[src/rtl/morra_pkg.sv]
`default_nettype none
// ============================================================================
// Module      : morra_pkg
// Description : Shared encodings, state enum and record field widths for the
//               Morra scoreboard.
// Revision    : 1.0 - initial release
// ============================================================================
package morra_pkg;

    // Round and game results share one 2-bit encoding; TIE and DRAW are the same code.
    localparam logic [1:0] c_RES_NONE = 2'b00;
    localparam logic [1:0] c_RES_P1   = 2'b01;
    localparam logic [1:0] c_RES_P2   = 2'b10;
    localparam logic [1:0] c_RES_TIE  = 2'b11;
    localparam logic [1:0] c_RES_DRAW = 2'b11;

    localparam int RND_CNT_W  = 4;
    localparam int GAME_CNT_W = 3;
    localparam int IDX_W      = 3;
    localparam int RES_W      = 2;
    localparam int REC_W      = IDX_W + RES_W + 2 * RND_CNT_W;

    typedef enum logic [1:0] {
        ST_IDLE = 2'd0,
        ST_PLAY = 2'd1,
        ST_DONE = 2'd2
    } state_t;

    function automatic logic [RND_CNT_W-1:0] sat_inc(input logic [RND_CNT_W-1:0] v,
                                                     input logic               en);
        if (en && (v != '1))
            return v + RND_CNT_W'(1);
        return v;
    endfunction

endpackage
`default_nettype wire

[src/rtl/morra_result_fifo.sv]
`default_nettype none
// ============================================================================
// Module      : morra_result_fifo
// Description : Small valid/ready record buffer with a sticky drop flag.
// Revision    : 1.0 - initial release
// ============================================================================
module morra_result_fifo #(
    parameter int WIDTH = 13,
    parameter int DEPTH = 4
) (
    input  logic             clk,
    input  logic             rst_n,
    input  logic             push,
    input  logic [WIDTH-1:0] push_data,
    output logic             out_valid,
    input  logic             out_ready,
    output logic [WIDTH-1:0] out_data,
    output logic             overflow
);

    localparam int               c_PTR_W = (DEPTH > 1) ? $clog2(DEPTH) : 1;
    localparam logic [c_PTR_W:0] c_FULL  = DEPTH[c_PTR_W:0];

    logic [WIDTH-1:0]   r_mem [DEPTH];
    logic [c_PTR_W-1:0] r_wr_ptr;
    logic [c_PTR_W-1:0] r_rd_ptr;
    logic [c_PTR_W:0]   r_count;
    logic               r_overflow;

    logic w_full;
    logic w_pop;
    logic w_wr_en;

    assign out_valid = (r_count != '0);
    assign w_full    = (r_count == c_FULL);
    assign w_pop     = out_valid && out_ready;
    // A pop in the same cycle frees the slot, so a push into a full buffer still lands.
    assign w_wr_en   = push && (!w_full || w_pop);
    assign out_data  = out_valid ? r_mem[r_rd_ptr] : '0;
    assign overflow  = r_overflow;

    always_ff @(posedge clk or negedge rst_n) begin
        if (!rst_n) begin
            r_wr_ptr   <= '0;
            r_rd_ptr   <= '0;
            r_count    <= '0;
            r_overflow <= 1'b0;
        end else begin
            if (w_wr_en)
                r_wr_ptr <= r_wr_ptr + c_PTR_W'(1);
            if (w_pop)
                r_rd_ptr <= r_rd_ptr + c_PTR_W'(1);
            case ({w_wr_en, w_pop})
                2'b10:   r_count <= r_count + (c_PTR_W + 1)'(1);
                2'b01:   r_count <= r_count - (c_PTR_W + 1)'(1);
                default: r_count <= r_count;
            endcase
            if (push && !w_wr_en)
                r_overflow <= 1'b1;
        end
    end

    // Storage is not reset; the read port is masked to zero whenever the buffer is empty.
    always_ff @(posedge clk) begin
        if (w_wr_en)
            r_mem[r_wr_ptr] <= push_data;
    end

endmodule
`default_nettype wire

[src/rtl/morra_scoreboard.sv]
`default_nettype none
// ============================================================================
// Module      : morra_scoreboard
// Description : Round/game/match tally for Morra with a game-record stream.
// Revision    : 1.0 - initial release
// ============================================================================
module morra_scoreboard
    import morra_pkg::*;
#(
    parameter int MATCH_WINS = 2,
    parameter int MAX_GAMES  = 5,
    parameter int FIFO_DEPTH = 4
) (
    input  logic                  clk,
    input  logic                  rst_n,
    input  logic                  START,
    input  logic [1:0]            ROUND,
    input  logic [1:0]            GAME,
    output logic [RND_CNT_W-1:0]  R1_WINS,
    output logic [RND_CNT_W-1:0]  R2_WINS,
    output logic [RND_CNT_W-1:0]  R_TIES,
    output logic [GAME_CNT_W-1:0] G1_WINS,
    output logic [GAME_CNT_W-1:0] G2_WINS,
    output logic [1:0]            MATCH,
    output logic                  MATCH_VALID,
    output logic                  EV_VALID,
    input  logic                  EV_READY,
    output logic [REC_W-1:0]      EV_DATA,
    output logic                  OVF
);

    localparam logic [GAME_CNT_W-1:0] c_WIN_CNT = GAME_CNT_W'(MATCH_WINS);
    localparam logic [IDX_W-1:0]      c_MAX_IDX = IDX_W'(MAX_GAMES);

    state_t                r_state;
    logic [RND_CNT_W-1:0]  r_r1;
    logic [RND_CNT_W-1:0]  r_r2;
    logic [RND_CNT_W-1:0]  r_ties;
    logic [GAME_CNT_W-1:0] r_g1;
    logic [GAME_CNT_W-1:0] r_g2;
    logic [IDX_W-1:0]      r_idx;
    logic [1:0]            r_match;
    logic                  r_match_valid;

    logic                  w_active;
    logic                  w_game_done;
    logic [RND_CNT_W-1:0]  w_r1_next;
    logic [RND_CNT_W-1:0]  w_r2_next;
    logic [RND_CNT_W-1:0]  w_ties_next;
    logic [GAME_CNT_W-1:0] w_g1_next;
    logic [GAME_CNT_W-1:0] w_g2_next;
    logic [IDX_W-1:0]      w_idx_next;
    logic [1:0]            w_match;
    logic [REC_W-1:0]      w_rec;

    // START wins over ROUND/GAME in the same cycle.
    assign w_active    = (r_state == ST_PLAY) && !START;
    assign w_game_done = w_active && (GAME != c_RES_NONE);

    assign w_r1_next   = sat_inc(r_r1,   w_active && (ROUND == c_RES_P1));
    assign w_r2_next   = sat_inc(r_r2,   w_active && (ROUND == c_RES_P2));
    assign w_ties_next = sat_inc(r_ties, w_active && (ROUND == c_RES_TIE));
    assign w_g1_next   = r_g1 + GAME_CNT_W'(GAME == c_RES_P1);
    assign w_g2_next   = r_g2 + GAME_CNT_W'(GAME == c_RES_P2);
    assign w_idx_next  = r_idx + IDX_W'(1);
    assign w_rec       = {w_idx_next, GAME, w_r1_next, w_r2_next};

    always_comb begin
        w_match = c_RES_NONE;
        if (w_g1_next == c_WIN_CNT)
            w_match = c_RES_P1;
        else if (w_g2_next == c_WIN_CNT)
            w_match = c_RES_P2;
        else if (w_idx_next == c_MAX_IDX) begin
            if (w_g1_next > w_g2_next)
                w_match = c_RES_P1;
            else if (w_g2_next > w_g1_next)
                w_match = c_RES_P2;
            else
                w_match = c_RES_DRAW;
        end
    end

    always_ff @(posedge clk or negedge rst_n) begin
        if (!rst_n) begin
            r_state       <= ST_IDLE;
            r_r1          <= '0;
            r_r2          <= '0;
            r_ties        <= '0;
            r_g1          <= '0;
            r_g2          <= '0;
            r_idx         <= '0;
            r_match       <= c_RES_NONE;
            r_match_valid <= 1'b0;
        end else begin
            case (r_state)
                ST_IDLE, ST_DONE: begin
                    if (START) begin
                        r_state       <= ST_PLAY;
                        r_r1          <= '0;
                        r_r2          <= '0;
                        r_ties        <= '0;
                        r_g1          <= '0;
                        r_g2          <= '0;
                        r_idx         <= '0;
                        r_match       <= c_RES_NONE;
                        r_match_valid <= 1'b0;
                    end
                end
                ST_PLAY: begin
                    if (START) begin
                        r_r1   <= '0;
                        r_r2   <= '0;
                        r_ties <= '0;
                    end else if (w_game_done) begin
                        r_r1   <= '0;
                        r_r2   <= '0;
                        r_ties <= '0;
                        r_g1   <= w_g1_next;
                        r_g2   <= w_g2_next;
                        r_idx  <= w_idx_next;
                        if (w_match != c_RES_NONE) begin
                            r_state       <= ST_DONE;
                            r_match       <= w_match;
                            r_match_valid <= 1'b1;
                        end
                    end else begin
                        r_r1   <= w_r1_next;
                        r_r2   <= w_r2_next;
                        r_ties <= w_ties_next;
                    end
                end
                default: r_state <= ST_IDLE;
            endcase
        end
    end

    morra_result_fifo #(
        .WIDTH (REC_W),
        .DEPTH (FIFO_DEPTH)
    ) u_fifo (
        .clk       (clk),
        .rst_n     (rst_n),
        .push      (w_game_done),
        .push_data (w_rec),
        .out_valid (EV_VALID),
        .out_ready (EV_READY),
        .out_data  (EV_DATA),
        .overflow  (OVF)
    );

    assign R1_WINS     = r_r1;
    assign R2_WINS     = r_r2;
    assign R_TIES      = r_ties;
    assign G1_WINS     = r_g1;
    assign G2_WINS     = r_g2;
    assign MATCH       = r_match;
    assign MATCH_VALID = r_match_valid;

endmodule
`default_nettype wire

[config.mk]
export PLATFORM = ihp-sg13g2
export DESIGN_NAME = morra_scoreboard
export DESIGN_NICKNAME = d
export VERILOG_FILES = /design/src/rtl/morra_pkg.sv /design/src/rtl/morra_result_fifo.sv /design/src/rtl/morra_scoreboard.sv
export SDC_FILE = /design/constraint.sdc
export NUM_CORES = 1
export LEC_CHECK = 0
export CAP_MARGIN = 20
export CORE_MARGIN = 22
export CORE_UTILIZATION = 50
export DETAILED_ROUTE_END_ITERATION = 7
export DONT_BUFFER_PORTS = 1
export PLACE_DENSITY = 0.79
export SLEW_MARGIN = 20
export SYNTH_ARGS = -nofsm -noshare
export SYNTH_HDL_FRONTEND = slang
export SYNTH_SLANG_ARGS = --single-unit
[constraint.sdc]
create_clock -name clk -period 1.21 [get_ports clk]
set_input_delay 0.1815 -clock clk [delete_from_list [all_inputs] [get_ports clk]]
set_output_delay 0.1815 -clock clk [all_outputs]
set_load 0.01 [all_outputs]
==> Flow_metrics.wiki, run 1 <==
{| class="wikitable"
! Metric !! Value
|-
| Status || complete, but fails checks
|-
| Failing checks || fanout limit, setup timing
|-
| Unrepaired setup endpoints after global routing || yes
|-
| Ranking of synthesized cells by area || dfrbpq_1, mux4_1, mux2_1
|-
| Die W || 171.9 µm
|-
| Sink of the worst hold path || u_fifo.r_mem[3][8]
|-
| Wire length after detailed routing || 16.29 mm
|-
| Floorplan die height || 171.9 µm
|-
| Post-synthesis instance total || 449
|-
| Area of all placed cells without fillers || 10,230 µm²
|-
| Number of design rule violations left after detail routing || 0
|-
| Kind of capture point of the worst setup path || flip-flop
|-
| Count of max-cap constraint violations || 0
|-
| Max-slew violation count || 0
|-
| Proportion of netlist area held by the largest area contributor || 0.5150
|-
| Setup Viol. Count Final || 54
|-
| Setup TNS || -1.939 ns
|-
| Share of final-layout standard cells stronger than drive strength 1 || 0.2376
|-
| Tapcells || 0
|-
| Pwr dens || 1049 nW/µm²
|-
| Skew-Pair Late Insertion Delay || 0.34 ns
|-
| Maximum number of pins on one net before global-route repair || 22
|-
| WS Path Type || reg -> reg
|-
| Share of the clock period used by the worst path after layout || 1.068
|-
| Violation count after the first detailed-route iteration || 237
|-
| Register-to-register setup slack || -0.08 ns
|-
| Transition time at the pin with the least slew margin || 0.3129 ns
|-
| Final standard cell utilization of the core || 0.6424
|-
| Maximum level of the CTS H-tree || 4
|-
| Initial cell density of the core || 0.5137
|-
| Placeable Area || 15,930 µm²
|-
| HPWL after DPL || 11.08 mm
|-
| Clock edge transition at the registers on the reported setup and hold paths || 0.04 ns
|-
| Min-Delay Path Class || in -> reg
|-
| Post-Synthesis Mean Instance Area || 18.22 µm²
|-
| Total number of clock tree sinks || 86
|-
| Router iterations before antenna repair || 5
|-
| Normalized max-slew margin || 0.8752
|-
| R2R cell count || 7
|-
| Total instance count after detailed placement || 529
|-
| Worst ir drop on vdd || 13.20 mV
|-
| Maximum buffer depth of the clock tree || 2
|-
| Capturing point of the worst reg2reg path || u_fifo.r_mem[3][2]
|-
| Site row count || 33
|-
| Boundary Pins || 44
|-
| Vias in the first global route || 3,632
|-
| Area of the mapped netlist || 8181 µm²
|-
| Count of yosys warnings during synthesis || 1
|-
| Total CTS buffers || 17
|-
| Root cell of the clock tree || buf_4
|-
| Signal arrival time at the worst endpoint || 1.51 ns
|-
| Global-route wire length before repair || 24.39 mm
|-
| Residual overflow from global routing || 0
|-
| Flip-flop cell with the highest count after synthesis || dfrbpq_1
|-
| Synthesized flop and latch total || 86
|-
| Cell with the most instances after synthesis || dfrbpq_1
|-
| Total number of vias || 3,731
|-
| Endpoints failing hold || 0
|-
| Min Tclk post-route || 1.293 ns
|-
| Overall power of the completed layout || 10,740 µW
|-
| Area leader, netlist || dfrbpq_1
|-
| Cell Area, Placed || 8684 µm²
|-
| Worst Setup Start Kind || flip-flop
|-
| Required time of the critical path || 1.43 ns
|-
| Max FO, Critical Path || 5
|-
| Reg-to-reg startpoint || r_state[1]
|-
| Die footprint || 29,550 µm²
|-
| Fill cell instance count of the final layout || 752
|-
| Distinct cells, synth || 35
|-
| Worst setup margin || -0.08271 ns
|-
| Worst Hold Path Cells || 2
|-
| Final weighted congestion of routability-driven global placement || 0.4862
|-
| Antenna violation net count after detailed routing || 0
|-
| Total number of nets in the final design || 606
|-
| Relative area change from synthesis to final layout || 25.06%
|-
| Max Clock Freq || 773.6 MHz
|-
| TritonCTS clock tree || built
|-
| Worst setup skew after layout || 0.009801 ns
|-
| Part of the Yosys area used for sequential elements || 0.5150
|-
| Worst min-delay path startpoint || GAME[0]
|-
| Cell types with the highest counts after synthesis || dfrbpq_1, o21ai_1, nand2_1, a21oi_1, nor2_1
|-
| Final standard cell count with taps included and fillers excluded || 606
|-
| Ratio of routed vias to standard cells || 6.157
|-
| Number of diodes || 0
|-
| Final routed wire length divided by cell count || 26.88 µm
|-
| # port buffers || 0
|-
| Leakage || 0.4334 µW
|-
| Combined global-route utilization of all metal layers || 0.07386
|-
| Pins over their fanout limit || 1
|-
| Initial antenna violation count || 0
|}
## final cells by class
cell class	instances	area, µm²	share of cell area
Clock inverter	10	54.43	0.005320
Timing Repair Buffer	115	1357	0.1326
Inverter	25	136.1	0.01330
Sequential cell	86	4229	0.4134
Multi-Input combinational cell	301	3685	0.3602
Tie cell	52	377.4	0.03689
Clock buffer	17	391.9	0.03830
## flip-flops by register name, summed over array words and instances, names as in the netlist
signal / flops
u_fifo.r_mem: 52
G2_WINS: 3
u_fifo.r_rd_ptr: 2
r_idx: 3
MATCH_VALID: 1
R_TIES: 4
r_state: 2
MATCH: 2
u_fifo.r_wr_ptr: 2
u_fifo.r_count: 3
R2_WINS: 4
u_fifo.overflow: 1
R1_WINS: 4
G1_WINS: 3
## critical path, stage by stage, from the launching register on
cell,delay [ns]
dfrbpq_1,0.18
nand2b_2,0.13
buf_2,0.10
or3_1,0.17
nor2_2,0.09
nand3_1,0.19
buf_2,0.17
mux2_1,0.15
## worst max-delay path by stage
| stage | from | end | slack (ns) | cells after the start |
|---|---|---|---|---|
| 2_1_floorplan | r_state[1] | u_fifo.r_mem[1][1] | -0.07 | 10 |
| 3_3_place_gp | r_state[1] | u_fifo.r_mem[2][4] | -0.05 | 7 |
| 3_5_place_dp | r_state[1] | u_fifo.r_mem[2][4] | -0.09 | 7 |
| 4_1_cts | u_fifo.r_count[1] | EV_DATA[9] | -0.05 | 4 |
| 5_1_grt | r_state[1] | u_fifo.r_mem[3][2] | -0.17 | 7 |
| 6_report | r_state[1] | u_fifo.r_mem[3][2] | -0.08 | 7 |
## cell usage in the layout (no fill, tap or decap), drive strengths merged
cell type	Yosys	final
buf	36	124
dfrbpq	86	86
tiehi	1	52
o21ai	49	49
nand2	46	46
inv	25	35
nor2	29	29
a21oi	29	29
mux2	26	26
and2	19	19
nand3	14	14
mux4	13	13
nor3	11	11
a22oi	10	10
nand2b	9	9
xnor2	8	8
dlygate4sd3	0	8
nor4	8	8
or2	5	5
or3	5	5
a21o	4	4
and3	3	3
xor2	3	3
a221oi	3	3
nand3b	3	3
nor2b	3	3
or4	1	1
## routing by layer
metal | wire length, µm | global-route usage | vias to the layer above
Metal4 | 834 | 0.001577 | 2
Metal2 | 9115 | 0.2024 | 1700
Metal3 | 6334 | 0.1039 | 140
Metal5 | 4 | 0 | -
Metal1 | - | - | 1889
## kinds of logic after synthesis
group / share of synthesized area
XOR/XNOR: 0.01952
AND/OR/NAND/NOR: 0.1710
flip-flops: 0.5150
AO/OA/AOI/OAI: 0.1113
multiplexers: 0.1182
other: 0.0008872
buffers and inverters: 0.06410
## metrics by stage
| stage | setup WS [ns] | hold slack (ns) |
|---|---|---|
| floorplan | -0.06615 | 0.2622 |
| global placement | -0.04554 | 0.2720 |
| detailed placement | -0.09057 | 0.2758 |
| CTS | -0.05390 | 0.004842 |
| global route | -0.1686 | 0.03642 |
| finish | -0.08271 | 0.03598 |
## where the power goes
part           switching, µW  internal (µW)  total (µW)
Sequential               432           4950        5390
Combinational           1650           1930        3580
Clock                    749           1020        1770
Total                   2830           7910       10700
## repair_timing
item,CTS,global route
resized for setup,59,76
pin swaps,7,32
hold buffers,8,0
endpoints found under the setup margin,65,90
setup buffers,17,21
gates cloned,0,0
endpoints found under the hold margin,29,0
No activity file was read; power rests on OpenSTA's default activity.
==> run 2, diff against run 1 <==
==> constraint.sdc (replaced) <==
create_clock -name clk -period 1.21 [get_ports clk]
set_input_delay 0.242 -clock clk [delete_from_list [all_inputs] [get_ports clk]]
set_output_delay 0.242 -clock clk [all_outputs]
set_load 0.01 [all_outputs]
==> run 2 against run 1 <==
Effect of this change: core utilization down 1.8 points; hold slack worse by 0.026 ns; sequential power is essentially flat; the run still ends with fanout limit, setup timing unresolved; power down 0.85%; worst setup slack lost 0.0027 ns; routed wire length decreased by 3.1%; non-clock buffer count down 20; register-to-register slack better by 0.03 ns; clock skew decreased by 0.0024 ns; sequential cell count is the same; critical path depth is 3 lower; highest routed layer is now Metal4.
==> Flow_metrics.wiki, run 2 (synthesized netlist as in run 1, its figures left out) <==
{| class="wikitable"
! Metric !! Value
|-
| Status || complete, but fails checks
|-
| Failing checks || fanout limit, setup timing
|-
| Violation count after the first detailed-route iteration || 317
|-
| Maximum number of pins on one net before global-route repair || 35
|-
| Min Tclk post-route || 1.295 ns
|-
| Most numerous cell on the critical path || buf_8
|-
| Number of diodes || 0
|-
| Share of the clock period used by the worst path after layout || 1.071
|-
| Total CTS buffers || 17
|-
| HPWL after DPL || 11.31 mm
|-
| Unrepaired setup endpoints after global routing || yes
|-
| Boundary Pins || 44
|-
| Top Family by Delay on Critical Path || simple AND/OR/NAND/NOR gates
|-
| Total number of vias || 3,659
|-
| Final standard cell count with taps included and fillers excluded || 586
|-
| Largest Register || u_fifo.r_mem
|-
| TritonCTS clock tree || built
|-
| Transition time at the pin with the least slew margin || 0.2889 ns
|-
| Total number of nets in the final design || 586
|-
| Fill cell instance count of the final layout || 761
|-
| Antenna violation net count after detailed routing || 0
|-
| WS Path Type || reg -> out
|-
| Number of flip-flops under the largest register name || 52
|-
| Top library cells by usage in the layout, fill and taps aside || dfrbpq_1, tiehi, o21ai_1
|-
| Maximum buffer depth of the clock tree || 2
|-
| Most frequent standard cell in the layout excluding fill and tap cells || dfrbpq_1
|-
| Total instance count after detailed placement || 529
|-
| Normalized max-slew margin || 0.8848
|-
| Share of final-layout standard cells stronger than drive strength 1 || 0.2218
|-
| Kind of capture point of the worst setup path || primary output
|-
| Wire length after detailed routing || 15.79 mm
|-
| Skew-Pair Late Insertion Delay || 0.34 ns
|-
| Initial antenna violation count || 0
|-
| Metal2 WL || 8.964 mm
|-
| Power share of the combinational group || 0.327
|-
| Pwr dens || 1071 nW/µm²
|-
| Relative area change from synthesis to final layout || 21.51%
|-
| Root cell of the clock tree || buf_4
|-
| Internal power consumption || 7852 µW
|-
| Clock share of power || 0.167
|-
| Setup Viol. Count Final || 35
|-
| Router iterations before antenna repair || 4
|-
| Clock edge transition at the registers on the reported setup and hold paths || 0.04 ns
|-
| Cell at the slowest stage of the critical path || or3_2
|-
| Worst setup skew after layout || 0.007383 ns
|-
| Min-Delay Path Class || in -> async
|-
| Endpoints failing hold || 0
|-
| Required time of the critical path || 0.97 ns
|-
| Maximum level of the CTS H-tree || 4
|-
| # port buffers || 0
|-
| Signal arrival time at the worst endpoint || 1.05 ns
|-
| Net switching fraction of the power || 0.2624
|-
| Reg power frac || 0.506
|-
| Total number of clock tree sinks || 86
|-
| Combined global-route utilization of all metal layers || 0.07218
|-
| Count of max-cap constraint violations || 0
|-
| Die footprint || 29,550 µm²
|-
| Global-route wire length before repair || 23.68 mm
|-
| Worst ir drop on vdd || 6.691 mV
|-
| Stage delay of the slowest cell on the critical path || 0.24 ns
|-
| Vias in the first global route || 3,616
|-
| Max-slew violation count || 0
|-
| Die W || 171.9 µm
|-
| Floorplan die height || 171.9 µm
|-
| Site row count || 33
|-
| Residual overflow from global routing || 0
|-
| Placeable Area || 15,930 µm²
|-
| Final standard cell utilization of the core || 0.6242
|-
| Power spent charging and discharging nets || 2794 µW
|-
| Max FO, Critical Path || 6
|-
| Metal4 WL || 579 µm
|-
| Final routed wire length divided by cell count || 26.95 µm
|-
| Worst Hold Slack || 0.009635 ns
|-
| Initial cell density of the core || 0.5137
|-
| Final weighted congestion of routability-driven global placement || 0.4855
|-
| Tapcells || 0
|-
| Metal3 WL post-DR || 6.248 mm
|-
| Number of design rule violations left after detail routing || 0
|-
| Worst setup margin || -0.08543 ns
|-
| Setup TNS || -1.476 ns
|-
| Worst Setup Start Kind || flip-flop
|-
| Leakage || 0.4454 µW
|-
| Ordered list of cells on the worst path || buf_8, or3_2, buf_8, and2_2
|-
| Pins over their fanout limit || 1
|-
| Count of buffer and inverter cells on the critical path || 2
|-
| Ratio of routed vias to standard cells || 6.244
|-
| Max Clock Freq || 771.9 MHz
|}
[run 2: what timing repair did]
item / in CTS / in global routing
setup buffers: 10 / 20
pin swaps: 4 / 25
resized for setup: 35 / 79
hold buffers: 1 / 2
endpoints found under the hold margin: 2 / 1
setup endpoints to repair: 55 / 88
gates cloned: 0 / 0
[run 2: worst paths after layout]
path                                     start                  end  depth (start not counted)  slack, ns
hold / removal                           rst_n      u_fifo.overflow                          0       0.01
min in group clk                       GAME[0]   u_fifo.r_mem[0][8]                          1       0.03
hold reg to reg            u_fifo.r_mem[2][12]  u_fifo.r_mem[2][12]                          2       0.29
setup reg to reg                    r_state[1]   u_fifo.r_mem[3][2]                          8      -0.05
max in group asynchronous                rst_n           R1_WINS[2]                          0       1.17
setup / recovery             u_fifo.r_count[0]           EV_DATA[6]                          4      -0.09
[run 2: power groups by stage]
stage               Combinational [µW]  Clock [µW]  Sequential (µW)
detailed placement                2790           0             5380
floorplan                         2270           0             5200
finish                            3480        1770             5390
CTS                               3090        1790             5360
global route                      3770        1900             5460
global placement                  2690           0             5340
[run 2: final cells by class]
type / instances / area (µm²) / area share
multi-input combinational: 301 / 3636 / 0.3658
clock inverter: 10 / 54.43 / 0.005475
clock buffer: 17 / 391.9 / 0.03942
tie: 52 / 377.4 / 0.03796
timing repair buffer: 95 / 1119 / 0.1126
sequential: 86 / 4226 / 0.4251
inverter: 25 / 136.1 / 0.01369
[run 2: metal layers]
layer | vias up | share of wire | global-route usage
Metal5 | - | 0 | 0
Metal2 | 1697 | 0.57 | 0.1943
Metal1 | 1845 | - | -
Metal4 | 0 | 0.037 | 0.001577
Metal3 | 117 | 0.40 | 0.1042
[run 2: through the flow]
| stage | area [µm²] | total power [µW] | setup slack (ns) |
|---|---|---|---|
| 2_1_floorplan | 8573 | 7470 | -0.06615 |
| 3_3_place_gp | 8682 | 8036 | 0.004170 |
| 3_5_place_dp | 8682 | 8169 | -0.05955 |
| 4_1_cts | 9368 | 10250 | -0.09744 |
| 5_1_grt | 9941 | 11120 | -0.1534 |
| 6_report | 9941 | 10650 | -0.08543 |
[run 2: worst reg2reg max path, delay by kind of cell, from the launching register on]
| kind | cells | stage delay (ns) |
|---|---|---|
| and+or+nand+nor | 4 | 0.51 |
| buffers and inverters | 2 | 0.21 |
| DFF | 1 | 0.18 |
| muxes | 1 | 0.14 |
| AOI/OAI and AO/OA | 1 | 0.09 |
==> run 3, diff against run 2 <==
--- a/config.mk
+++ b/config.mk
@@ -6,6 +6,7 @@
 export NUM_CORES = 1
 export LEC_CHECK = 0
 export CAP_MARGIN = 20
+export CORE_ASPECT_RATIO = 0.9
 export CORE_MARGIN = 22
 export CORE_UTILIZATION = 50
 export DETAILED_ROUTE_END_ITERATION = 7
==> run 3 against run 2 <==
Effect of this change: the flow still finishes with violations (fanout limit, setup timing); critical path type unchanged; via count is 0.57% higher; die area about the same; hold slack got worse by 0.0033 ns; largest power group unchanged; first-iteration DRC count increased by 7.9%.
==> Flow_metrics.wiki, run 3 (synthesized netlist as in run 1, its figures left out) <==
{| class="wikitable"
! Metric !! Value
|-
| Worst setup skew after layout || 0.005076 ns
|-
| Ratio of routed vias to standard cells || 6.248
|-
| Combined global-route utilization of all metal layers || 0.07107
|-
| TritonCTS clock tree || built
|-
| Worst Hold Slack || 0.006362 ns
|-
| Boundary Pins || 44
|-
| Final standard cell utilization of the core || 0.6277
|-
| Total number of vias || 3,680
|-
| Power spent charging and discharging nets || 2739 µW
|-
| Skew-Pair Late Insertion Delay || 0.34 ns
|-
| Vias in the first global route || 3,489
|-
| Setup Viol. Count Final || 31
|-
| Die W || 178.8 µm
|-
| Maximum number of pins on one net before global-route repair || 35
|-
| Count of max-cap constraint violations || 0
|-
| Total number of nets in the final design || 589
|-
| Initial cell density of the core || 0.5195
|-
| HPWL after DPL || 11.32 mm
|-
| Clock share of power || 0.168
|-
| Stage delay of the slowest cell on the critical path || 0.23 ns
|-
| Share of the clock period used by the worst path after layout || 1.069
|-
| Worst Setup Start Kind || flip-flop
|-
| Leakage || 0.4341 µW
|-
| Reg power frac || 0.510
|-
| Power share of the combinational group || 0.322
|-
| Tapcells || 0
|-
| Placeable Area || 15,750 µm²
|-
| Status || complete, but fails checks
|-
| Top library cells by usage in the layout, fill and taps aside || dfrbpq_1, tiehi, o21ai_1, buf_1, nand2_1
|-
| Die footprint || 29,570 µm²
|-
| Min-Delay Path Class || in -> async
|-
| Failing checks || fanout limit, setup timing
|-
| Setup TNS || -1.379 ns
|-
| Transition time at the pin with the least slew margin || 0.2991 ns
|-
| Area of all sequential standard cells || 4228 µm²
|-
| Pins over their fanout limit || 1
|-
| Count of buffer and inverter cells on the critical path || 2
|-
| Required time of the critical path || 0.97 ns
|-
| Top Family by Delay on Critical Path || simple AND/OR/NAND/NOR gates
|-
| WS Path Type || reg -> out
|-
| Site row count || 31
|-
| Residual overflow from global routing || 0
|-
| Maximum level of the CTS H-tree || 4
|-
| Total number of clock tree sinks || 86
|-
| Worst setup margin || -0.08353 ns
|-
| Total instance count after detailed placement || 527
|-
| Floorplan die height || 165.4 µm
|-
| Clock edge transition at the registers on the reported setup and hold paths || 0.04 ns
|-
| Worst ir drop on vdd || 15.63 mV
|-
| Antenna violation net count after detailed routing || 0
|-
| Global-route wire length before repair || 23.54 mm
|-
| Total CTS buffers || 17
|-
| Final standard cell count with taps included and fillers excluded || 589
|-
| Most frequent standard cell in the layout excluding fill and tap cells || dfrbpq_1
|-
| Max-slew violation count || 0
|-
| Normalized max-slew margin || 0.8807
|-
| Initial antenna violation count || 0
|-
| Largest Register || u_fifo.r_mem
|-
| Signal arrival time at the worst endpoint || 1.05 ns
|-
| Max FO, Critical Path || 5
|-
| Violation count after the first detailed-route iteration || 342
|-
| Min Tclk post-route || 1.294 ns
|-
| Ordered list of cells on the worst path || buf_8, or3_2, buf_4, and2_2
|-
| Number of flip-flops under the largest register name || 52
|-
| Maximum buffer depth of the clock tree || 2
|-
| Pwr dens || 1067 nW/µm²
|-
| Total area of multi-input combinational cells || 3587 µm²
|-
| Router iterations before antenna repair || 4
|-
| Kind of capture point of the worst setup path || primary output
|-
| Final weighted congestion of routability-driven global placement || 0.4935
|-
| Endpoints failing hold || 0
|-
| Max Clock Freq || 773.1 MHz
|-
| Number of diodes || 0
|-
| Unrepaired setup endpoints after global routing || yes
|-
| Net switching fraction of the power || 0.2597
|-
| Relative area change from synthesis to final layout || 20.82%
|-
| Root cell of the clock tree || buf_4
|-
| Internal power consumption || 7806 µW
|-
| Final routed wire length divided by cell count || 26.60 µm
|-
| Cell at the slowest stage of the critical path || or3_2
|-
| Wire length after detailed routing || 15.67 mm
|-
| Share of final-layout standard cells stronger than drive strength 1 || 0.2037
|-
| Number of design rule violations left after detail routing || 0
|-
| Fill cell instance count of the final layout || 753
|-
| # port buffers || 0
|}
run 3: worst register-to-register path, stage delays in order, from the launching register on:
cell and delay [ns]:
dfrbpq_1 0.18, nand2b_2 0.14, buf_1 0.10, nor4_2 0.15, nand3_1 0.17, mux2_2 0.21, buf_2 0.10, o21ai_1 0.10
run 3: final timing paths:
| path | startpoint | to | slack, ns | cells after the start |
|---|---|---|---|---|
| max | u_fifo.r_count[2] | EV_DATA[9] | -0.08 | 4 |
| min | rst_n | u_fifo.overflow | 0.006 | 0 |
| max reg2reg | r_state[1] | u_fifo.r_mem[2][6] | -0.06 | 7 |
| min reg2reg | u_fifo.r_mem[3][7] | u_fifo.r_mem[3][7] | 0.29 | 2 |
| max in group asynchronous | rst_n | u_fifo.r_count[1] | 0.81 | 1 |
| min in group clk | EV_READY | u_fifo.r_rd_ptr[0] | 0.02 | 2 |
run 3: area by class of cell:
type	count	share of cell area
Tie cell	52	0.03818
Clock inverter	10	0.005507
Multi-Input combinational cell	301	0.3629
Clock buffer	17	0.03965
Inverter	25	0.01377
Sequential cell	86	0.4277
Timing Repair Buffer	98	0.1123
run 3: timing repair:
| action | in CTS | in global routing |
|---|---|---|
| setup buffers | 11 | 23 |
| endpoints found under the hold margin | 2 | 2 |
| pin swaps | 10 | 23 |
| endpoints found under the setup margin | 29 | 85 |
| gates resized for setup | 36 | 60 |
| hold buffers | 1 | 3 |
run 3: per-stage QoR:
step	setup WS [ns]	cell area [µm²]	total power, µW
floorplan	-0.06615	8573	7470
global placement	-0.02620	8745	8132
detailed placement	-0.03468	8745	8245
CTS	-0.1100	9458	10260
global route	-0.1495	9885	11000
finish	-0.08353	9885	10540
run 3: power groups by stage:
stage | sequential (µW) | clock [µW] | combinational (µW)
after detailed placement | 5380 | 0 | 2870
after global placement | 5340 | 0 | 2790
after floorplan | 5200 | 0 | 2270
after global routing | 5440 | 1900 | 3660
after CTS | 5350 | 1790 | 3120
final | 5380 | 1770 | 3400
run 3: layer usage:
metal / global-route usage / up-vias / wire, µm
Metal5: 0 / - / 34
Metal4: 0.0006306 / 11 / 636
Metal3: 0.1119 / 138 / 6713
Metal2: 0.1802 / 1680 / 8284
Metal1: - / 1851 / -
